<file path="src/rtl/inst_queue.sv">
// Instruction buffer between fetch and decode: a circular FIFO whose head drives the decoder
// directly. A backend flush discards every entry, including any push in the same cycle.
module inst_queue #(
  parameter int unsigned Depth = 8,
  localparam int unsigned PtrW = $clog2(Depth)
) (
  input  logic            clk_i,
  input  logic            rst_ni,
  input  logic            flush_i,
  input  logic            in_valid_i,
  output logic            in_ready_o,
  input  logic [31:0]     in_pc_i,
  input  logic [31:0]     in_inst_i,
  input  logic            in_pred_taken_i,
  input  logic [31:0]     in_pred_target_i,
  input  logic            in_fetch_excp_i,
  output logic            out_valid_o,
  input  logic            out_ready_i,
  output logic [31:0]     out_pc_o,
  output logic [31:0]     out_inst_o,
  output logic            out_pred_taken_o,
  output logic [31:0]     out_pred_target_o,
  output logic            out_fetch_excp_o,
  output logic [PtrW:0]   count_o
);

  localparam logic [PtrW:0]   DepthCnt = (PtrW + 1)'(Depth);
  localparam logic [PtrW-1:0] PtrOne   = {{(PtrW - 1){1'b0}}, 1'b1};
  localparam logic [PtrW:0]   CntOne   = {{PtrW{1'b0}}, 1'b1};

  logic [PtrW-1:0] wr_ptr_q, wr_ptr_d;
  logic [PtrW-1:0] rd_ptr_q, rd_ptr_d;
  logic [PtrW:0]   count_q, count_d;

  // Payload storage carries no reset; validity is tracked solely by count_q.
  logic [31:0] pc_mem     [Depth];
  logic [31:0] inst_mem   [Depth];
  logic [31:0] target_mem [Depth];
  logic        taken_mem  [Depth];
  logic        excp_mem   [Depth];

  logic push, pop;

  assign in_ready_o  = (count_q != DepthCnt);
  assign out_valid_o = (count_q != '0);
  assign count_o     = count_q;

  assign push = in_valid_i & in_ready_o & ~flush_i;
  assign pop  = out_valid_o & out_ready_i & ~flush_i;

  always_comb begin
    wr_ptr_d = wr_ptr_q;
    rd_ptr_d = rd_ptr_q;
    count_d  = count_q;
    if (flush_i) begin
      wr_ptr_d = '0;
      rd_ptr_d = '0;
      count_d  = '0;
    end else begin
      if (push) wr_ptr_d = wr_ptr_q + PtrOne;
      if (pop)  rd_ptr_d = rd_ptr_q + PtrOne;
      unique case ({push, pop})
        2'b10:   count_d = count_q + CntOne;
        2'b01:   count_d = count_q - CntOne;
        default: count_d = count_q;
      endcase
    end
  end

  always_ff @(posedge clk_i or negedge rst_ni) begin
    if (!rst_ni) begin
      wr_ptr_q <= '0;
      rd_ptr_q <= '0;
      count_q  <= '0;
    end else begin
      wr_ptr_q <= wr_ptr_d;
      rd_ptr_q <= rd_ptr_d;
      count_q  <= count_d;
    end
  end

  always_ff @(posedge clk_i) begin
    if (push) begin
      pc_mem[wr_ptr_q]     <= in_pc_i;
      inst_mem[wr_ptr_q]   <= in_inst_i;
      target_mem[wr_ptr_q] <= in_pred_target_i;
      taken_mem[wr_ptr_q]  <= in_pred_taken_i;
      excp_mem[wr_ptr_q]   <= in_fetch_excp_i;
    end
  end

  always_comb begin
    out_pc_o          = '0;
    out_inst_o        = '0;
    out_pred_target_o = '0;
    out_pred_taken_o  = 1'b0;
    out_fetch_excp_o  = 1'b0;
    if (out_valid_o) begin
      out_pc_o          = pc_mem[rd_ptr_q];
      out_inst_o        = inst_mem[rd_ptr_q];
      out_pred_target_o = target_mem[rd_ptr_q];
      out_pred_taken_o  = taken_mem[rd_ptr_q];
      out_fetch_excp_o  = excp_mem[rd_ptr_q];
    end
  end

`ifndef SYNTHESIS
  a_count_bound: assert property (@(posedge clk_i) disable iff (!rst_ni) count_q <= DepthCnt);
  a_valid_count: assert property (@(posedge clk_i) disable iff (!rst_ni)
                                  out_valid_o == (count_q != '0));
  a_no_push_full: assert property (@(posedge clk_i) disable iff (!rst_ni)
                                   !(push && count_q == DepthCnt));
`endif

endmodule

</file>
<file path="config.mk">
export PLATFORM = ihp-sg13g2
export DESIGN_NAME = inst_queue
export DESIGN_NICKNAME = d
export VERILOG_FILES = /design/src/rtl/inst_queue.sv
export SDC_FILE = /design/constraint.sdc
export NUM_CORES = 1
export LEC_CHECK = 0
export BUFFER_PORTS_ARGS = -buffer_cell sg13g2_buf_2
export CORE_MARGIN = 24
export CORE_UTILIZATION = 35
export CTS_BUF_LIST = sg13g2_buf_4 sg13g2_buf_8 sg13g2_buf_16
export CTS_CLUSTER_SIZE = 5
export DETAILED_ROUTE_END_ITERATION = 6
export SYNTH_ARGS = -nofsm -noshare
export SYNTH_HDL_FRONTEND = slang
export SYNTH_SLANG_ARGS = --single-unit
export TNS_END_PERCENT = 10
</file>
<file path="constraint.sdc">
create_clock -name clk_i -period 1.6 [get_ports clk_i]
set_input_delay 0.48 -clock clk_i [delete_from_list [all_inputs] [get_ports clk_i]]
set_output_delay 0.48 -clock clk_i [all_outputs]
set_load 0.02 [all_outputs]
</file>
==> results.ini, run 1 <==
[cts]
cts.hold.buffers_added = 0
cts_num_sinks = 794
insertion_delay_ns = 0.41
root_buffer = buf_16
cts.clk_slew.worst_paths_ns = 0.02
cts_tree = built
cts_made_buffers = 208
ctsLongestPathBuffers = 4
cts-htree-levels = 5

[placed_design]
dp.cells = 3477
dp_hpwl_um = 91000
port_buffers = 206
gp_congestion = 0.491
pre_cts_ws_ns = -0.110

[logic_synthesis]
synth_seq_cells = 794
synthCells = 2409
synth.avg_cell_area_um2 = 27.9
ys_warn_count = 1
syn_area_um2 = 67200
ys_types = 30
seq_area_frac_synth = 0.579

[worst_setup_path]
rrSetupSlack_ns = 0.12
crit_path_end_kind = primary output
crit_chain = buf_16 > buf_16 > buf_16 > buf_16 > mux4_1 > nand2b_1 > a21oi_2 > buf_8
cpMostUsedCell = buf_16
crit_path_top_delay_cell = dfrbpq_2
critical_path.top_delay_family = buffers and inverters
start_kind = register
crit_arrival_ns = 1.44
cp_max_fo = 8
path_class = register to primary output
worst-path-buf-inv = 5
slowest_delay_ns = 0.20
worstPathRequired_ns = 1.12

[timing]
hold_viol = 0
tns_ns = -26.09
final.setup.worst_slack_ns = -0.315
setup_viol = 99
drv_fanout = 1
rsz0062_at_grt = yes
slew_violations = 0
worst_pin_slew_ns = 0.283
max_freq_ghz = 0.522
relSlewSlack = 0.887
fin_crit_sh = 1.20
fin_skew_ns = 0.0102
period_needed_ns = 1.92

[grt]
grt_overflow = 0
grt_start_max_net_pins = 17
antenna_found_initial = 1
first_global_vias = 23800
track_usage = 0.0679
grt_pass1_wl_um = 186000

[floorplanning]
start_util = 0.353
core_area_um2 = 190000
die_y_um = 486
dieArea_um2 = 236000
ios = 207
die_w_um = 486
n_tap_cell = 0
rows = 115

[finish]
layout.cells.non_filler = 3697
nets = 3799
multi_input_area_um2 = 25300
area_delta_synth_final_pct = 32.5
fillers = 10100
mostFrequentLayoutCells = dfrbpq_1, mux2_1, tiehi
drive_above_1_share = 0.223
regArea_um2 = 38900
final_common_cell = dfrbpq_1

[power]
cellPowerDensity_nw_per_um2 = 741
irDropWorstVdd_mv = 13.4
power_leakage_nw = 7170

[routing]
first_pass_iters = 4
vias = 20900
drt_iter0_drc = 686
routed_wl_um = 125000
final_antenna_net_count = 0
wl_per_cell_um = 33.8
drc = 0
viasPerCell = 5.65

[worst_hold_path]
hold_class = input port to asynchronous set/reset pin

[run]
drv_cap = 0

[run_status]
violations = fanout limit, setup timing
status = finished with violations

## cell usage after synthesis
master | n | share of area
a21o_1 | 2 | 0.00038
a21oi_1 | 101 | 0.014
a21oi_2 | 1 | 0.00022
and2_1 | 1 | 0.00014
and3_1 | 2 | 0.00038
and4_1 | 1 | 0.00022
buf_1 | 143 | 0.015
buf_16 | 7 | 0.0047
buf_2 | 23 | 0.0031
buf_4 | 59 | 0.013
buf_8 | 46 | 0.016
dfrbpq_1 | 794 | 0.58
inv_1 | 7 | 0.00057
mux2_1 | 786 | 0.21
mux4_1 | 196 | 0.11
nand2_1 | 100 | 0.011
nand2b_1 | 99 | 0.013
nand3_1 | 12 | 0.0016
nand4_1 | 2 | 0.00032
nor2_1 | 8 | 0.00086
nor2_2 | 2 | 0.00032
nor2b_1 | 4 | 0.00054
nor3_1 | 2 | 0.00027
nor3_2 | 1 | 0.00024
nor4_1 | 2 | 0.00032
o21ai_1 | 2 | 0.00027
or3_1 | 1 | 0.00019
tiehi | 1 | 0.00011
xnor2_1 | 1 | 0.00022
xor2_1 | 3 | 0.00065
## routing by layer
metal   track usage  wire [um]
Metal2        0.162      67400
Metal3        0.114      57000
Metal4            0        562
Metal5            0         14
## cell families after synthesis
group,synth area share
muxes,0.323
DFF,0.579
buffers and inverters,0.0527
and+or+nand+nor,0.0296
AOI/OAI and AO/OA,0.0145
xor gates and xnor gates,0.000864
other,0.000108
## power by group
part | switching (mW) | internal [mW]
Combinational | 2.68 | 4.64
Sequential | 1.05 | 31.1
Clock | 7.55 | 18.9
## worst reg2reg max path: stages, from the launching register on
cell and delay, ns:
dfrbpq_1 0.18, buf_2 0.11, nor3_2 0.14, a21oi_2 0.14, buf_2 0.13, nand4_1 0.06, buf_4 0.14, buf_4 0.17
buf_4 0.13, mux2_1 0.16
## layout make-up
class | count | share of cell area
Antenna cell | 1 | 0.0000611
Clock buffer | 209 | 0.107
Clock inverter | 1 | 0.0000611
Inverter | 7 | 0.000448
Multi-Input combinational cell | 1329 | 0.284
Sequential cell | 794 | 0.437
Tie cell | 784 | 0.0639
Timing Repair Buffer | 572 | 0.108
## registers in the layout, summed over array words and instances (netlist names)
name        count
inst_mem      256
pc_mem        256
target_mem    256
excp_mem        8
taken_mem       8
count_o         4
rd_ptr_q        3
wr_ptr_q        3
## worst paths after layout
check,startpoint,to,depth (start not counted)
hold / removal,rst_ni,count_o[0],1
setup reg to reg,count_o[2],pc_mem[5][1],9
min in group clk_i,inst_mem[0][2],inst_mem[0][2],1
hold reg to reg,inst_mem[0][2],inst_mem[0][2],1
max in group asynchronous,rst_ni,wr_ptr_q[1],2
setup / recovery,rd_ptr_q[0],out_pc_o[2],8
## what timing repair did
item,4_1_cts,5_1_grt
setup endpoints to repair,100,100
setup buffers,5,4
pin swaps,40,20
hold endpoints to repair,0,0
resized for setup,214,47
## through the flow
stage / utilization / cell area (um2) / power, mW / hold slack [ns]
floorplan: - / 72900 / 36.7 / 0.299
CTS: 0.466 / 88600 / 66.2 / 0.154
detailed placement: 0.406 / 77200 / 38.8 / 0.309
global placement: 0.406 / 77200 / 38.7 / 0.308
finish: 0.468 / 89000 / 66.0 / 0.252
global route: 0.468 / 89000 / 67.9 / 0.166
Power figures use the tool's default switching activity.
==> run 2: changes to the inputs <==
==> constraint.sdc (replaced) <==
create_clock -name clk_i -period 1.6 [get_ports clk_i]
set_input_delay 0.32 -clock clk_i [delete_from_list [all_inputs] [get_ports clk_i]]
set_output_delay 0.32 -clock clk_i [all_outputs]
set_load 0.02 [all_outputs]
==> run 2 against run 1 <==
The flow still finishes with violations (fanout limit, setup timing). Worst hold slack lost 0.11 ns. Routed wire length shrank 1.7%. Worst setup slack gained 0.12 ns. Critical path type unchanged.
==> results.ini, run 2 (synthesis gave the netlist of run 1 again) <==
[run_status]
status = finished with violations
violations = fanout limit, setup timing

[cts]
cts.clk_slew.worst_paths_ns = 0.02
insertion_delay_ns = 0.41
cts.hold.buffers_added = 0
ctsLongestPathBuffers = 4
cts-htree-levels = 5
cts_made_buffers = 208
root_buffer = buf_16
cts_num_sinks = 794
cts_tree = built

[power]
power_leakage_nw = 7210
cellPowerDensity_nw_per_um2 = 751
power_mw = 65.8
irDropWorstVdd_mv = 16.1

[worst_setup_path]
worst-path-buf-inv = 5
cpMostUsedCell = buf_16
crit_arrival_ns = 1.48
rrSetupSlack_ns = 0.16
rr_endpoint = target_mem[5][0]
critical_path.top_delay_family = buffers and inverters
path_class = register to primary output
start_kind = register
r2r_start = count_o[3]
cp_max_fo = 8
r2r_cells = 8
crit_path_top_delay_cell = mux4_1
slowest_delay_ns = 0.22
crit_path_end_kind = primary output
worstPathRequired_ns = 1.28
crit_chain = buf_16 > buf_16 > buf_16 > buf_8 > mux4_1 > nand2b_1 > a21oi_2 > buf_8

[finish]
area_delta_synth_final_pct = 30.4
mostFrequentLayoutCells = dfrbpq_1, mux2_1, tiehi
layout.cells.non_filler = 3658
final_common_cell = dfrbpq_1
drive_above_1_share = 0.208
top_regs = inst_mem (256), pc_mem (256), target_mem (256)
final_core_util = 0.460
nets = 3761
fillers = 10300
diodes = 0

[routing]
wl_metal3_um = 56400
top_layer = Metal5
routed_wl_um = 123000
metal4_length_um = 556
final_antenna_net_count = 0
vias = 20800
drt_iter0_drc = 688
drc = 0
viasPerCell = 5.68
wl_per_cell_um = 33.6
drt-metal2-wl_um = 65900
first_pass_iters = 4

[floorplanning]
start_util = 0.353
die_w_um = 486
n_tap_cell = 0
die_y_um = 486
core_area_um2 = 190000
rows = 115
ios = 207
dieArea_um2 = 236000

[grt]
grt_start_max_net_pins = 17
grt_overflow = 0
grt_pass1_wl_um = 183000
first_global_vias = 23800
track_usage = 0.0669
antenna_found_initial = 1

[timing]
period_needed_ns = 1.80
final.setup.worst_slack_ns = -0.195
setup_viol = 98
fin_crit_sh = 1.12
fin_skew_ns = 0.00917
hold_viol = 0
tns_ns = -10.58
max_freq_ghz = 0.557
relSlewSlack = 0.894
slew_violations = 0
rsz0062_at_grt = yes
worst_pin_slew_ns = 0.266
drv_fanout = 1

[run]
drv_cap = 0

[placed_design]
gp_congestion = 0.490
port_buffers = 206
pre_cts_ws_ns = -0.0299
dp.cells = 3439
dp_hpwl_um = 89200

[worst_hold_path]
hold_class = input port to asynchronous set/reset pin

run 2: cell count changes in the layout (fill, tap and decap cells not counted), moves of 4 or more:
| cell | before | now |
|---|---|---|
| buf_1 | 72 | 96 |
| buf_16 | 249 | 240 |
| buf_2 | 199 | 207 |
| buf_4 | 79 | 54 |
| buf_8 | 182 | 146 |
| dfrbpq_1 | 792 | 788 |
| dfrbpq_2 | 2 | 6 |
| nand2_1 | 77 | 87 |
| nand2_2 | 23 | 13 |
run 2: final cells by class:
cell class | count | area, um2 | area share
clock buffers | 209 | 9480 | 0.108
clock inverters | 1 | 5.44 | 0.0000621
inverters | 7 | 50.8 | 0.000580
multi-input cells | 1329 | 25300 | 0.289
flip-flops and latches | 794 | 38900 | 0.444
tie cells | 784 | 5690 | 0.0649
repair buffers | 534 | 8210 | 0.0937
run 2: metal layers:
layer   up-vias  track usage
Metal5        -            0
Metal4        6            0
Metal3       71        0.114
Metal2     9395        0.158
Metal1    11300            -
run 2: worst max path at each step:
stage	startpoint	end	slack, ns	cells past startpoint
floorplan	rd_ptr_q[0]	out_pc_o[24]	0.30	6
global placement	in_valid_i	pc_mem[6][5]	-0.01	9
detailed placement	in_valid_i	target_mem[5][16]	-0.03	9
CTS	rd_ptr_q[0]	out_inst_o[26]	-0.28	8
global route	rd_ptr_q[1]	out_pc_o[14]	-0.33	8
finish	rd_ptr_q[0]	out_inst_o[12]	-0.20	8
run 2: repair_timing:
item	4_1_cts	5_1_grt
setup buffers	7	2
resized for setup	163	125
pin swaps	14	27
endpoints found under the setup margin	99	99
run 2: worst register-to-register path, stage by stage, from the launching register on:
cell,delay (ns)
dfrbpq_1,0.18
buf_1,0.12
a21oi_2,0.13
buf_2,0.16
nand4_1,0.22
buf_2,0.17
buf_16,0.10
buf_1,0.10
mux2_1,0.14
run 2: per-stage QoR:
| stage | area (um2) | hold WS [ns] |
|---|---|---|
| final | 87600 | 0.146 |
| after global routing | 87600 | 0.0540 |
| after CTS | 86500 | 0.0457 |
| after detailed placement | 75600 | 0.309 |
| after global placement | 75600 | 0.308 |
| after floorplan | 72900 | 0.299 |
run 2: report_power, final:
| part | internal (mW) | total [mW] | switching, mW |
|---|---|---|---|
| combinational | 4.53 | 7.19 | 2.67 |
| sequential | 31.1 | 32.1 | 1.05 |
| clock | 18.9 | 26.5 | 7.50 |
| total | 54.6 | 65.8 | 11.2 |
